File: src/rtl/ras_ckpt.sv
// Checkpointed return address stack: circular stack with speculative push/pop
// and single-cycle restore of {top, count, top entry} from checkpoint slots.
module ras_ckpt #(
    parameter int XLEN        = 32,
    parameter int STACK_DEPTH = 16,
    parameter int NUM_CKPT    = 4,
    localparam int PW         = $clog2(STACK_DEPTH),
    localparam int CW         = PW + 1,
    localparam int IW         = (NUM_CKPT > 1) ? $clog2(NUM_CKPT) : 1
) (
    input  logic                clk,
    input  logic                rst_n,
    input  logic                push,
    input  logic                pop,
    input  logic                pop_push,
    input  logic [XLEN-1:0]     din,
    output logic [XLEN-1:0]     dout,
    output logic                empty,
    output logic                full,
    input  logic                ckpt_valid,
    output logic                ckpt_ready,
    output logic [IW-1:0]       ckpt_id,
    input  logic                restore_valid,
    input  logic [IW-1:0]       restore_id,
    input  logic [NUM_CKPT-1:0] free_mask
);

    logic [XLEN-1:0]     stack [STACK_DEPTH];
    logic [PW-1:0]       top;
    logic [CW-1:0]       count;

    logic [NUM_CKPT-1:0] slot_vld;
    logic [PW-1:0]       slot_top [NUM_CKPT];
    logic [CW-1:0]       slot_cnt [NUM_CKPT];
    logic [XLEN-1:0]     slot_val [NUM_CKPT];

    logic [PW-1:0]       top_m1;
    logic                restore_hit;
    logic                alloc;
    logic [PW-1:0]       top_n;
    logic [CW-1:0]       count_n;
    logic                wr_en;
    logic [PW-1:0]       wr_idx;
    logic [XLEN-1:0]     wr_data;

    assign top_m1 = top - 1'b1;
    assign empty  = (count == '0);
    assign full   = (count == CW'(STACK_DEPTH));
    assign dout   = empty ? '0 : stack[top_m1];

    assign ckpt_ready = |(~slot_vld);

    // Scan downward so the lowest free index is the last one written.
    always_comb begin
        ckpt_id = '0;
        for (int i = NUM_CKPT - 1; i >= 0; i--)
            if (!slot_vld[i]) ckpt_id = IW'(i);
    end

    assign restore_hit = restore_valid && (32'(restore_id) < NUM_CKPT) && slot_vld[restore_id];
    assign alloc       = ckpt_valid && ckpt_ready && !restore_hit;

    always_comb begin
        top_n   = top;
        count_n = count;
        wr_en   = 1'b0;
        wr_idx  = top;
        wr_data = din;
        if (restore_hit) begin
            // Rewrite the saved top entry: a later push may have clobbered it.
            top_n   = slot_top[restore_id];
            count_n = slot_cnt[restore_id];
            wr_en   = 1'b1;
            wr_idx  = slot_top[restore_id] - 1'b1;
            wr_data = slot_val[restore_id];
        end else if (pop_push && !empty) begin
            wr_en  = 1'b1;
            wr_idx = top_m1;
        end else if (pop_push || push) begin
            wr_en   = 1'b1;
            top_n   = top + 1'b1;
            count_n = full ? count : count + 1'b1;
        end else if (pop && !empty) begin
            top_n   = top_m1;
            count_n = count - 1'b1;
        end
    end

    always_ff @(posedge clk or negedge rst_n) begin
        if (!rst_n) begin
            top   <= '0;
            count <= '0;
        end else begin
            top   <= top_n;
            count <= count_n;
        end
    end

    always_ff @(posedge clk) begin
        if (wr_en) stack[wr_idx] <= wr_data;
    end

    // Allocation is applied last so it beats a same-cycle free of that slot.
    always_ff @(posedge clk or negedge rst_n) begin
        if (!rst_n) begin
            slot_vld <= '0;
        end else begin
            for (int i = 0; i < NUM_CKPT; i++) begin
                if (free_mask[i] || (restore_hit && restore_id == IW'(i)))
                    slot_vld[i] <= 1'b0;
                if (alloc && ckpt_id == IW'(i))
                    slot_vld[i] <= 1'b1;
            end
        end
    end

    always_ff @(posedge clk) begin
        for (int i = 0; i < NUM_CKPT; i++) begin
            if (alloc && ckpt_id == IW'(i)) begin
                slot_top[i] <= top;
                slot_cnt[i] <= count;
                slot_val[i] <= stack[top_m1];
            end
        end
    end

endmodule

File: config.mk
export PLATFORM = ihp-sg13g2
export DESIGN_NAME = ras_ckpt
export DESIGN_NICKNAME = d
export VERILOG_FILES = /design/src/rtl/ras_ckpt.sv
export SDC_FILE = /design/constraint.sdc
export NUM_CORES = 1
export LEC_CHECK = 0
export ABC_AREA = 0
export BUFFER_PORTS_ARGS = -buffer_cell sg13g2_buf_2
export CAP_MARGIN = 20
export CORE_AREA = 24 24 319 351
export DETAILED_ROUTE_END_ITERATION = 6
export DIE_AREA = 0 0 343 375
export MAX_ROUTING_LAYER = Metal4
export PLACE_DENSITY = 0.86
export SYNTH_ARGS = -nofsm -noshare
export SYNTH_HDL_FRONTEND = slang
export SYNTH_SLANG_ARGS = --single-unit
File: constraint.sdc
create_clock -name clk -period 3.1 [get_ports clk]
set_input_delay 0.62 -clock clk [delete_from_list [all_inputs] [get_ports clk]]
set_output_delay 0.62 -clock clk [all_outputs]
set_load 0.005 [all_outputs]
* After elaboration in Yosys (flattened, before gate mapping)
Memory sizes are Yosys's and may differ from the RTL's.
Cells that the tools add are included.
** Word-level totals
- Input bits :: 45
- Output and inout port bits :: 37
- Register bits :: 13
- Memories :: 4
- Word-level logic and storage cells :: 133
- Memory bits (writable) :: 676
** Memories
- stack :: words 16, width 32, rd ports 1, clocked after Yosys merged registers in 0, wr ports 1, RTL line 28 : logic [XLEN-1:0] stack [STACK_DEPTH];
- slot_val :: words 4, width 32, rd ports 1, clocked after Yosys merged registers in 0, wr ports 1, RTL line 35 : logic [XLEN-1:0] slot_val [NUM_CKPT];
- slot_cnt :: words 4, width 5, rd ports 1, clocked after Yosys merged registers in 0, wr ports 1, RTL line 34 : logic [CW-1:0] slot_cnt [NUM_CKPT];
- slot_top :: words 4, width 4, rd ports 1, clocked after Yosys merged registers in 0, wr ports 1, RTL line 33 : logic [PW-1:0] slot_top [NUM_CKPT];
** Operators by class
- Reduce and logical (&&, ||, !) cells :: 40
- Order comparisons :: 1
- Bitwise logic cells :: 1
- Muxes and demuxes :: 67
- Add/sub/neg operators :: 5
- Eq/ne operators :: 9
** Operators by type and width (number)
- 32-bit 2-to-1 mux :: 5
- 32-bit OR reduction :: 3
- 5-bit 2-to-1 mux :: 8
- 4-bit 2-to-1 mux :: 9
- 1-bit 2-to-1 mux :: 31
- 2-bit 2-to-1 mux :: 13
- 4-bit OR reduction :: 4
- 5-bit OR reduction :: 3
- 1-bit logical AND :: 13
- 2-bit equality test (second input constant) :: 4
- 2-bit nonzero test :: 4
- 4-bit by 1-bit subtractor with 4-bit output (second input constant) :: 2
- 5-bit by 1-bit adder with 5-bit output (second input constant) :: 1
- 5-bit equality test (second input constant) :: 1
- 5-bit logical NOT :: 1
- 1-bit logical OR :: 5
- 5-bit by 1-bit subtractor with 5-bit output (second input constant) :: 1
- 4-bit by 1-bit adder with 4-bit output (second input constant) :: 1
- 2-bit by 1-bit equality test with 1-bit output (second input constant) :: 2
- 2-bit logical NOT :: 2
- 4-bit NOT :: 1
- 2-bit by 3-bit < comparator with 1-bit output (second input constant) :: 1
- 3-bit inequality test (second input constant) :: 1
- 3-bit AND reduction :: 1
- other kinds (5) :: 6

* Depth between registers and ports, before layout
Gate-level depths: netlist of the first run.
- Depth in word-level cells :: 12
- Mapped depth :: 13
- Mapped depth without buffers :: 7

* Worst setup path after synthesis of the first run
No wires, ideal clock.
- Path type :: input to register
- Start point :: input restore_id[1]
- End point :: memory stack[7][10]
- Setup time :: 0.122 ns
- Buffers on the path :: 4
- Data arrival time :: 1.861 ns
- Stages on the path :: 11
- Path slack :: 1.117 ns
- Data required time :: 2.978 ns
- Cells stage by stage :: buf_4 mux2_1 a22oi_1 buf_4 nand2_2 nor4_2 o21ai_1 nor2b_1 buf_4 buf_8 mux2_1
** Between the ends
- Word-level cells in the longest chain between the ends :: 6
- Elaborated cells between the ends (all ways) :: 11
- Those cells by class :: add/sub (1); mux (7); reduce/logical (1); memory (2)
** RTL lines
- start, declared :: RTL line 24 : input logic [IW-1:0] restore_id,
- parallel branches: the longest is 6 deep, another holds memory 4 x 4 bit
- end, declared :: RTL line 28
Parallel ways; which one is timed is not known. The select of a mux whose other input is x is not followed.

* Worst setup path after layout of the first run
- Start point :: register top[0]
- End point :: output dout[12]
** Between the ends
- Word-level cells in the longest chain between the ends :: 3
** RTL lines
- start, declared :: RTL line 29 : logic [PW-1:0] top;
- start signal, assigned :: RTL line 94 : top <= top_n;
- 4-bit by 1-bit subtractor with 4-bit output :: RTL line 46 : assign top_m1 = top - 1'b1;
- memory 16 x 32 bit
- 32-bit 2-to-1 mux :: RTL line 49 : assign dout = empty ? '0 : stack[top_m1];
- end, declared :: RTL line 17 : output logic [XLEN-1:0] dout,
Every way passes these cells.

==> results of run 1 <==
[critical path: cells and delay by family (launching register included)]
family / cells / cell delay (ns)
compound gates: 2 / 0.28
buf+inv: 5 / 0.98
flops: 1 / 0.30
mux: 1 / 0.19
simple gates: 2 / 0.27
[what timing repair did]
item	CTS	global route
endpoints found under the setup margin	6	25
pin swaps	0	3
gates resized for setup	6	22
setup buffers	0	10
[layout by cell type, fill, tap and decap left out, types with 3 or more instances in the layout]
cell      netlist  final
inv_2           3      3
mux4_1        105    105
a221oi_1       30     30
nor2b_1        45     44
nand2_1        64     63
nor2_1         71     70
buf_8          38     11
nand3b_1       11     11
buf_1          84    267
xor2_1          4      4
xnor2_1        13     13
a21o_1          6      6
nor3_1         16     16
a21oi_2         3     11
a22oi_1        40     40
nand4_1         6      6
and4_1          9      9
tiehi           1    676
buf_2         118    139
mux2_1        763    762
buf_4          45     16
or2_1          12     12
nand2b_1       46     44
a21oi_1        75     67
or3_1           6      6
o21ai_1       138    138
nor2_2          6      7
nand3_1        19     19
dfrbpq_1      689    689
buf_16         12    114
and2_1          9      9
inv_1          17     18
[sequential cells by signal, summed over array words and instances, names as in the netlist]
name      flops
count         5
slot_cnt     20
slot_top     16
slot_val    128
slot_vld      4
stack       512
top           4
[worst max path at each step]
stage / to / slack, ns / cells past startpoint
detailed placement: dout[18] / 0.32 / 9
global placement: dout[4] / 0.40 / 10
global route: dout[12] / -0.01 / 10
finish: dout[12] / 0.12 / 10
floorplan: stack[7][10] / 1.12 / 11
CTS: dout[18] / 0.002 / 7
[per-layer routing]
metal / GRT usage, % / up-vias / routed length [um]
Metal2: 30.5 / 10996 / 64200
Metal5: - / - / 0
Metal3: 19.9 / 817 / 55500
Metal4: 0.494 / 0 / 5670
Metal1: - / 10870 / -
[Yosys cell counts (all sizes together), types with 6 or more instances]
| cell | number | area (um2) |
|---|---|---|
| mux4 | 105 | 4000 |
| nand3 | 19 | 172 |
| and4 | 9 | 131 |
| nor2b | 46 | 421 |
| inv | 20 | 114 |
| nand4 | 6 | 65.3 |
| nor3 | 16 | 145 |
| or3 | 6 | 76.2 |
| mux2 | 763 | 13800 |
| dfrbpq | 689 | 33800 |
| a221oi | 30 | 435 |
| a21oi | 78 | 724 |
| a21o | 6 | 76.2 |
| nor2 | 77 | 581 |
| nand3b | 11 | 140 |
| nand2b | 46 | 417 |
| and2 | 9 | 81.6 |
| buf | 297 | 3770 |
| xnor2 | 13 | 189 |
| nand2 | 65 | 475 |
| or2 | 13 | 120 |
| o21ai | 138 | 1250 |
| a22oi | 40 | 434 |
[layout make-up]
| type | count | area [um2] |
|---|---|---|
| timing repair buffer | 433 | 3690 |
| inverter | 20 | 114 |
| fill | 3358 | 23000 |
| clock inverter | 1 | 5.44 |
| sequential | 689 | 33800 |
| clock buffer | 114 | 5170 |
| tie | 676 | 4910 |
| multi-input combinational | 1507 | 24000 |
[metrics by stage]
stage	TNS [ns]	total power [mW]	util, %	hold slack (ns)
floorplan	0	28.2	-	0.262
global placement	0	31.0	70.0	0.271
detailed placement	0	31.5	70.0	0.288
CTS	0	39.7	75.5	0.292
global route	-0.00990	41.5	75.7	0.307
finish	0	40.1	75.7	0.294
[power by group through the flow]
stage / clock network [mW] / registers, mW / logic (mW)
6_report: 8.01 / 19.6 / 12.4
5_1_grt: 8.29 / 19.9 / 13.3
4_1_cts: 7.98 / 19.6 / 12.1
3_5_place_dp: 0 / 19.6 / 11.9
3_3_place_gp: 0 / 19.4 / 11.6
2_1_floorplan: 0 / 18.9 / 9.25
[cell families (layout without fill, tap and decap cells)]
group | count (synthesis) | count (layout) | synth area share (%)
AOI/OAI and AO/OA | 292 | 292 | 4.74
xor gates and xnor gates | 17 | 17 | 0.401
buffers and inverters | 317 | 568 | 6.31
DFF | 689 | 689 | 54.8
muxes | 868 | 868 | 29.0
other | 1 | 676 | 0.0118
and+or+nand+nor | 330 | 330 | 4.76
==> reports/metrics.cfg, run 1 <==
[clock_tree]
cts_sinks = 689
cts-htree-levels = 4
cts-root-buf = buf_16
clock_path_buffers = 3
clk_pin_slew_worst_paths_ns = 0.03
numCtsBuffers = 104
cts_hold_buf = 0
clk_latency_ns = 0.34
cts_tree = done

[floorplanning]
io_pins = 82
fp.dieW_um = 343
core_region_area_mm2 = 0.0947
die-area_mm2 = 0.129
fp-row-count = 85
taps = 0
start_util_pct = 65.0
die_y_um = 375

[route]
drt_pass1_iterations = 5
detail_route.wl_per_cell_um = 36.4
viasPerCell = 6.59
num_vias = 22683
ant_nets = 0
wirelength_um = 125000
drc = 0
drt_iter0_markers = 1325

[placement]
dp_slack_ns = 0.320
routabilityCongestion = 0.627
dp_cells = 3315
dp_hpwl_um = 90700
placed_cell_area_mm2 = 0.0663
io_buffers = 81

[global_route]
grt_pass1_vias = 23675
grt_max_degree = 17
grt_pass1_wl_um = 188000
grt_antenna_before_repair = 0
grtUsageTotal_pct = 17.2
grt-ovfl-total = 0

[synth]
yosys_warnings = 1
synthesis.area_mm2 = 0.0616
netlist_instances = 2514
synth.distinct_cells = 39
ys.flop_type = dfrbpq_1
avgSynthCellArea_um2 = 24.5
synth-seq-cells = 689
ys_seq_area_share_pct = 54.8

[pwr]
leakage_nw = 2050
internal-power_mw = 29.7
sw_frac_of_total_pct = 26.0
switchingPower_mw = 10.4
powerDensity_mw_per_mm2 = 559
pwr-share-clk_pct = 20.0
max-vdd-ir-drop_mv = 9.10
p_seq_share_pct = 49.0
combPwrFrac_pct = 31.0

[worst_setup_path]
rr_endpoint = stack[12][30]
startpoint_type = flip-flop
crit_fanout = 8
worst-endpoint-arrival_ns = 2.36
rr_startpoint = top[0]
cp-end-kind = output port
crit_start = top[0]
slowest_delay_ns = 0.30
crit_path_frequent_cell = buf_2
critical_path_class = flip-flop to output port
crit_chain = buf_1 -> buf_2 -> buf_1 -> buf_2 -> mux4_1 -> nand2b_1 -> o21ai_1 -> a21oi_1 -> nor2b_1 -> buf_2
critical_path.slowest_cell = dfrbpq_1
reg2reg_setup_slack_ns = 0.34
r2r_cells = 9
critPathRequiredTime_ns = 2.48

[finish]
layoutNonFillerInstCount = 3440
nets = 3476
drive_gt1_share_pct = 9.04
finalInstanceArea_mm2 = 0.0717
area_growth_pct = 16.3
antennaDiodeCount = 0

[flow_run]
cap_viol_max_count = 0

[sta]
maxSlewHeadroom_pct = 69.3
drv_slew = 0
finalSetupViolCount = 0
rsz0062_at_grt = yes
drv_fanout = 1
fmax_ghz = 0.336
clock-skew-final_ns = 0.0104
worst_slack_ns = 0.123
worst-slew-pin-transition_ns = 0.771
finalCriticalPeriod_ns = 2.98
period_share_pct = 96.0
hold_violations = 0

[worst_hold_path]
worstHoldStart = slot_top[2][3]
hold_path_depth = 2
hold_end = slot_top[2][3]
hold_path_class = flip-flop to flip-flop

[outcome]
violations = max-fanout violations
status = finished with violations

(Power assumes the default switching activity.)
==> run 2: changes to the inputs <==
Settings changed: ABC_AREA 0 to 1, CORE_AREA 24 24 319 351 to 24 24 330 364, DIE_AREA 0 0 343 375 to 0 0 354 388, PLACE_DENSITY 0.86 to 0.85.
==> run 2 against run 1 <==
Against the previous run: via count rose by 43%; the run still ends with max-fanout violations unresolved; sequential share of layout area shrank 2.3 points; global-route usage up 2.7 points; clock skew about the same; non-clock buffer count is 252 higher; cell count grew 46%.
==> reports/metrics.cfg, run 2 <==
[outcome]
status = finished with violations  ; unchanged
violations = max-fanout violations  ; unchanged

[finish]
largest_registers = stack x512, slot_val x128, slot_cnt x20  ; unchanged
regMostFlops = stack  ; unchanged
fillers = 4265  ; was 3,358
area_growth_pct = 13.4  ; was 16.3%
layoutNonFillerInstCount = 5039  ; was 3,440
layout_commonest_cell = nand2_1  ; was mux2_1
finalInstanceArea_mm2 = 0.0754  ; was 0.0717 mm2
final_cell_mix = nand2_1 (1,126), dfrbpq_1 (689), tiehi (676)  ; was mux2_1 (762), dfrbpq_1 (689), tiehi (676)
nets = 5074  ; was 3,476
utilization_pct = 73.3  ; was 75.7%
drive_gt1_share_pct = 9.55  ; was 9.04%
largest_reg_flops = 512  ; unchanged

[synth]
yosys_warnings = 1  ; unchanged
yosys.cell_count.top_type = nand2_1  ; was mux2_1
synth.distinct_cells = 32  ; was 39
synthTopCellsByArea = dfrbpq_1 (51%), nand2_1 (12%), nand3_1 (8.5%)  ; was dfrbpq_1 (55%), mux2_1 (22%), mux4_1 (6.5%)
synthTopCellsByCount = nand2_1 (1,126), dfrbpq_1 (689), nand3_1 (619)  ; was mux2_1 (763), dfrbpq_1 (689), o21ai_1 (138)
synthesis.area_mm2 = 0.0664  ; was 0.0616 mm2
netlist_instances = 3975  ; was 2,514
synth_top_area_share_pct = 50.8  ; was 54.8%
synth_top_area_cell = dfrbpq_1  ; unchanged
synth-seq-cells = 689  ; unchanged
ys_seq_area_share_pct = 50.8  ; was 54.8%
ys.flop_type = dfrbpq_1  ; unchanged
avgSynthCellArea_um2 = 16.7  ; was 24.5 um2

[sta]
period_share_pct = 93.8  ; was 96.0%
clock-skew-final_ns = 0.0105  ; was 0.0104 ns
hold_slack_ns = 0.285  ; was 0.294 ns
maxSlewHeadroom_pct = 84.2  ; was 69.3%
drv_fanout = 1  ; unchanged
finalCriticalPeriod_ns = 2.91  ; was 2.98 ns
worst_slack_ns = 0.194  ; was 0.123 ns
fin_setup_tns_ns = 0  ; unchanged
worst-slew-pin-transition_ns = 0.397  ; was 0.771 ns
hold_violations = 0  ; unchanged
drv_slew = 0  ; unchanged
fmax_ghz = 0.344  ; was 0.336 GHz
rsz0062_at_grt = no  ; was yes
finalSetupViolCount = 0  ; unchanged

[clock_tree]
cts_tree = done  ; unchanged
cts-htree-levels = 4  ; unchanged
numCtsBuffers = 104  ; unchanged
cts-root-buf = buf_16  ; unchanged
clk_latency_ns = 0.34  ; about the same
clk_pin_slew_worst_paths_ns = 0.02  ; was 0.03 ns
cts_sinks = 689  ; unchanged
clock_path_buffers = 3  ; unchanged

[route]
drt_pass1_iterations = 5  ; unchanged
num_vias = 32338  ; was 22,683
viasPerCell = 6.42  ; was 6.59
wirelength_um = 155000  ; was 125,000 um
ant_nets = 0  ; unchanged
drc = 0  ; unchanged
detail_route.wl_per_cell_um = 30.8  ; was 36.4 um
drt_iter0_markers = 2780  ; was 1,325

[placement]
dp_cells = 4921  ; was 3,315
dp_hpwl_um = 115000  ; was 90,700 um
io_buffers = 81  ; unchanged
dp_slack_ns = 0.265  ; was 0.320 ns
routabilityCongestion = 0.625  ; was 0.627
placed_cell_area_mm2 = 0.0701  ; was 0.0663 mm2

[pwr]
powerDensity_mw_per_mm2 = 543  ; was 559 mW/mm2
leakage_nw = 2260  ; was 2050 nW
max-vdd-ir-drop_mv = 18.1  ; was 9.10 mV
finalPower_mw = 40.9  ; was 40.1 mW

[floorplanning]
die_y_um = 388  ; was 375 um
taps = 0  ; unchanged
core_region_area_mm2 = 0.103  ; was 0.0947 mm2
fp-row-count = 89  ; was 85
start_util_pct = 64.6  ; was 65.0%
die-area_mm2 = 0.137  ; was 0.129 mm2
fp.dieW_um = 354  ; was 343 um
io_pins = 82  ; unchanged

[global_route]
grt_max_degree = 17  ; unchanged
grtUsageTotal_pct = 19.9  ; was 17.2%
grt_pass1_vias = 31138  ; was 23,675
grt_antenna_before_repair = 0  ; unchanged
grt-ovfl-total = 0  ; unchanged
grt_pass1_wl_um = 233000  ; was 188,000 um

[worst_setup_path]
crit_path_frequent_cell = buf_1  ; was buf_2
worst-endpoint-arrival_ns = 2.29  ; was 2.36 ns
critPathRequiredTime_ns = 2.48  ; about the same
crit_fanout = 8  ; unchanged
crit_chain = nor2_2 -> buf_1 -> buf_1 -> buf_1 -> a22oi_1 -> nand3_1 -> nand3_1 -> a21oi_1 -> buf_2  ; was buf_1 -> buf_2 -> buf_1 -> buf_2 -> mux4_1 -> nand2b_1 -> o21ai_1 -> a21oi_1 -> nor2b_1 -> buf_2
critical_path.slowest_cell = buf_1  ; was dfrbpq_1
slowest_delay_ns = 0.32  ; was 0.30 ns
cp-end-kind = output port  ; unchanged
startpoint_type = flip-flop  ; unchanged
critical_path_class = flip-flop to output port  ; unchanged

[worst_hold_path]
hold_path_class = flip-flop to flip-flop  ; unchanged

[flow_run]
cap_viol_max_count = 0  ; unchanged

## run 2: what timing repair did
item,in CTS,in global routing
gates resized for setup,1,5
pin swaps,0,1
setup buffers,0,2
hold buffers,0,0
setup endpoints to repair,1,20
## run 2: worst max-delay path, delay by kind of cell (launching register included)
| kind | cells | cell delay (ns) |
|---|---|---|
| buffers and inverters | 4 | 1.01 |
| AND/OR/NAND/NOR | 3 | 0.42 |
| AO/OA/AOI/OAI | 2 | 0.32 |
| flip-flops | 1 | 0.19 |
## run 2: logic make-up after synthesis
group           count (synthesis)  share of synthesized area (%)
buf+inv                       477                           10.9
other cells                     1                         0.0109
simple gates                 2147                           26.7
compound gates                539                           8.26
flops                         689                           50.8
xor+xnor                        6                          0.131
mux                           116                           3.17
## run 2: path summary, 6_finish.rpt
| kind | start | to | slack [ns] | cells past startpoint |
|---|---|---|---|---|
| min in group asynchronous | rst_n | count[4] | 0.53 | 1 |
| max in group asynchronous | rst_n | slot_vld[0] | 2.23 | 2 |
| min reg2reg | stack[2][9] | stack[2][9] | 0.29 | 2 |
| max | top[0] | dout[14] | 0.19 | 9 |
| min | stack[2][9] | stack[2][9] | 0.29 | 2 |
| max reg2reg | top[0] | stack[4][0] | 0.56 | 14 |
## run 2: report_power, final
| group | switching (mW) | internal (mW) |
|---|---|---|
| clock | 2.72 | 5.33 |
| combinational | 9.05 | 4.73 |
| sequential | 1.50 | 17.6 |
## run 2: area by class of cell
type	instances	area [um2]	area share, %
Clock inverter	1	5.44	0.00722
Clock buffer	114	5170	6.86
Tie cell	676	4910	6.51
Sequential cell	689	33800	44.8
Antenna cell	1	5.44	0.00722
Multi-Input combinational cell	2808	25400	33.7
Inverter	65	379	0.503
Timing Repair Buffer	685	5740	7.61
## run 2: per-layer routing
layer	vias to the layer above	part of all wire [%]	routed length (um)	track usage (%)
Metal1	15343	-	-	-
Metal2	14905	46	72100	35.5
Metal3	2090	44	67600	22.2
Metal4	0	9.9	15400	1.38
Metal5	-	0	0	-
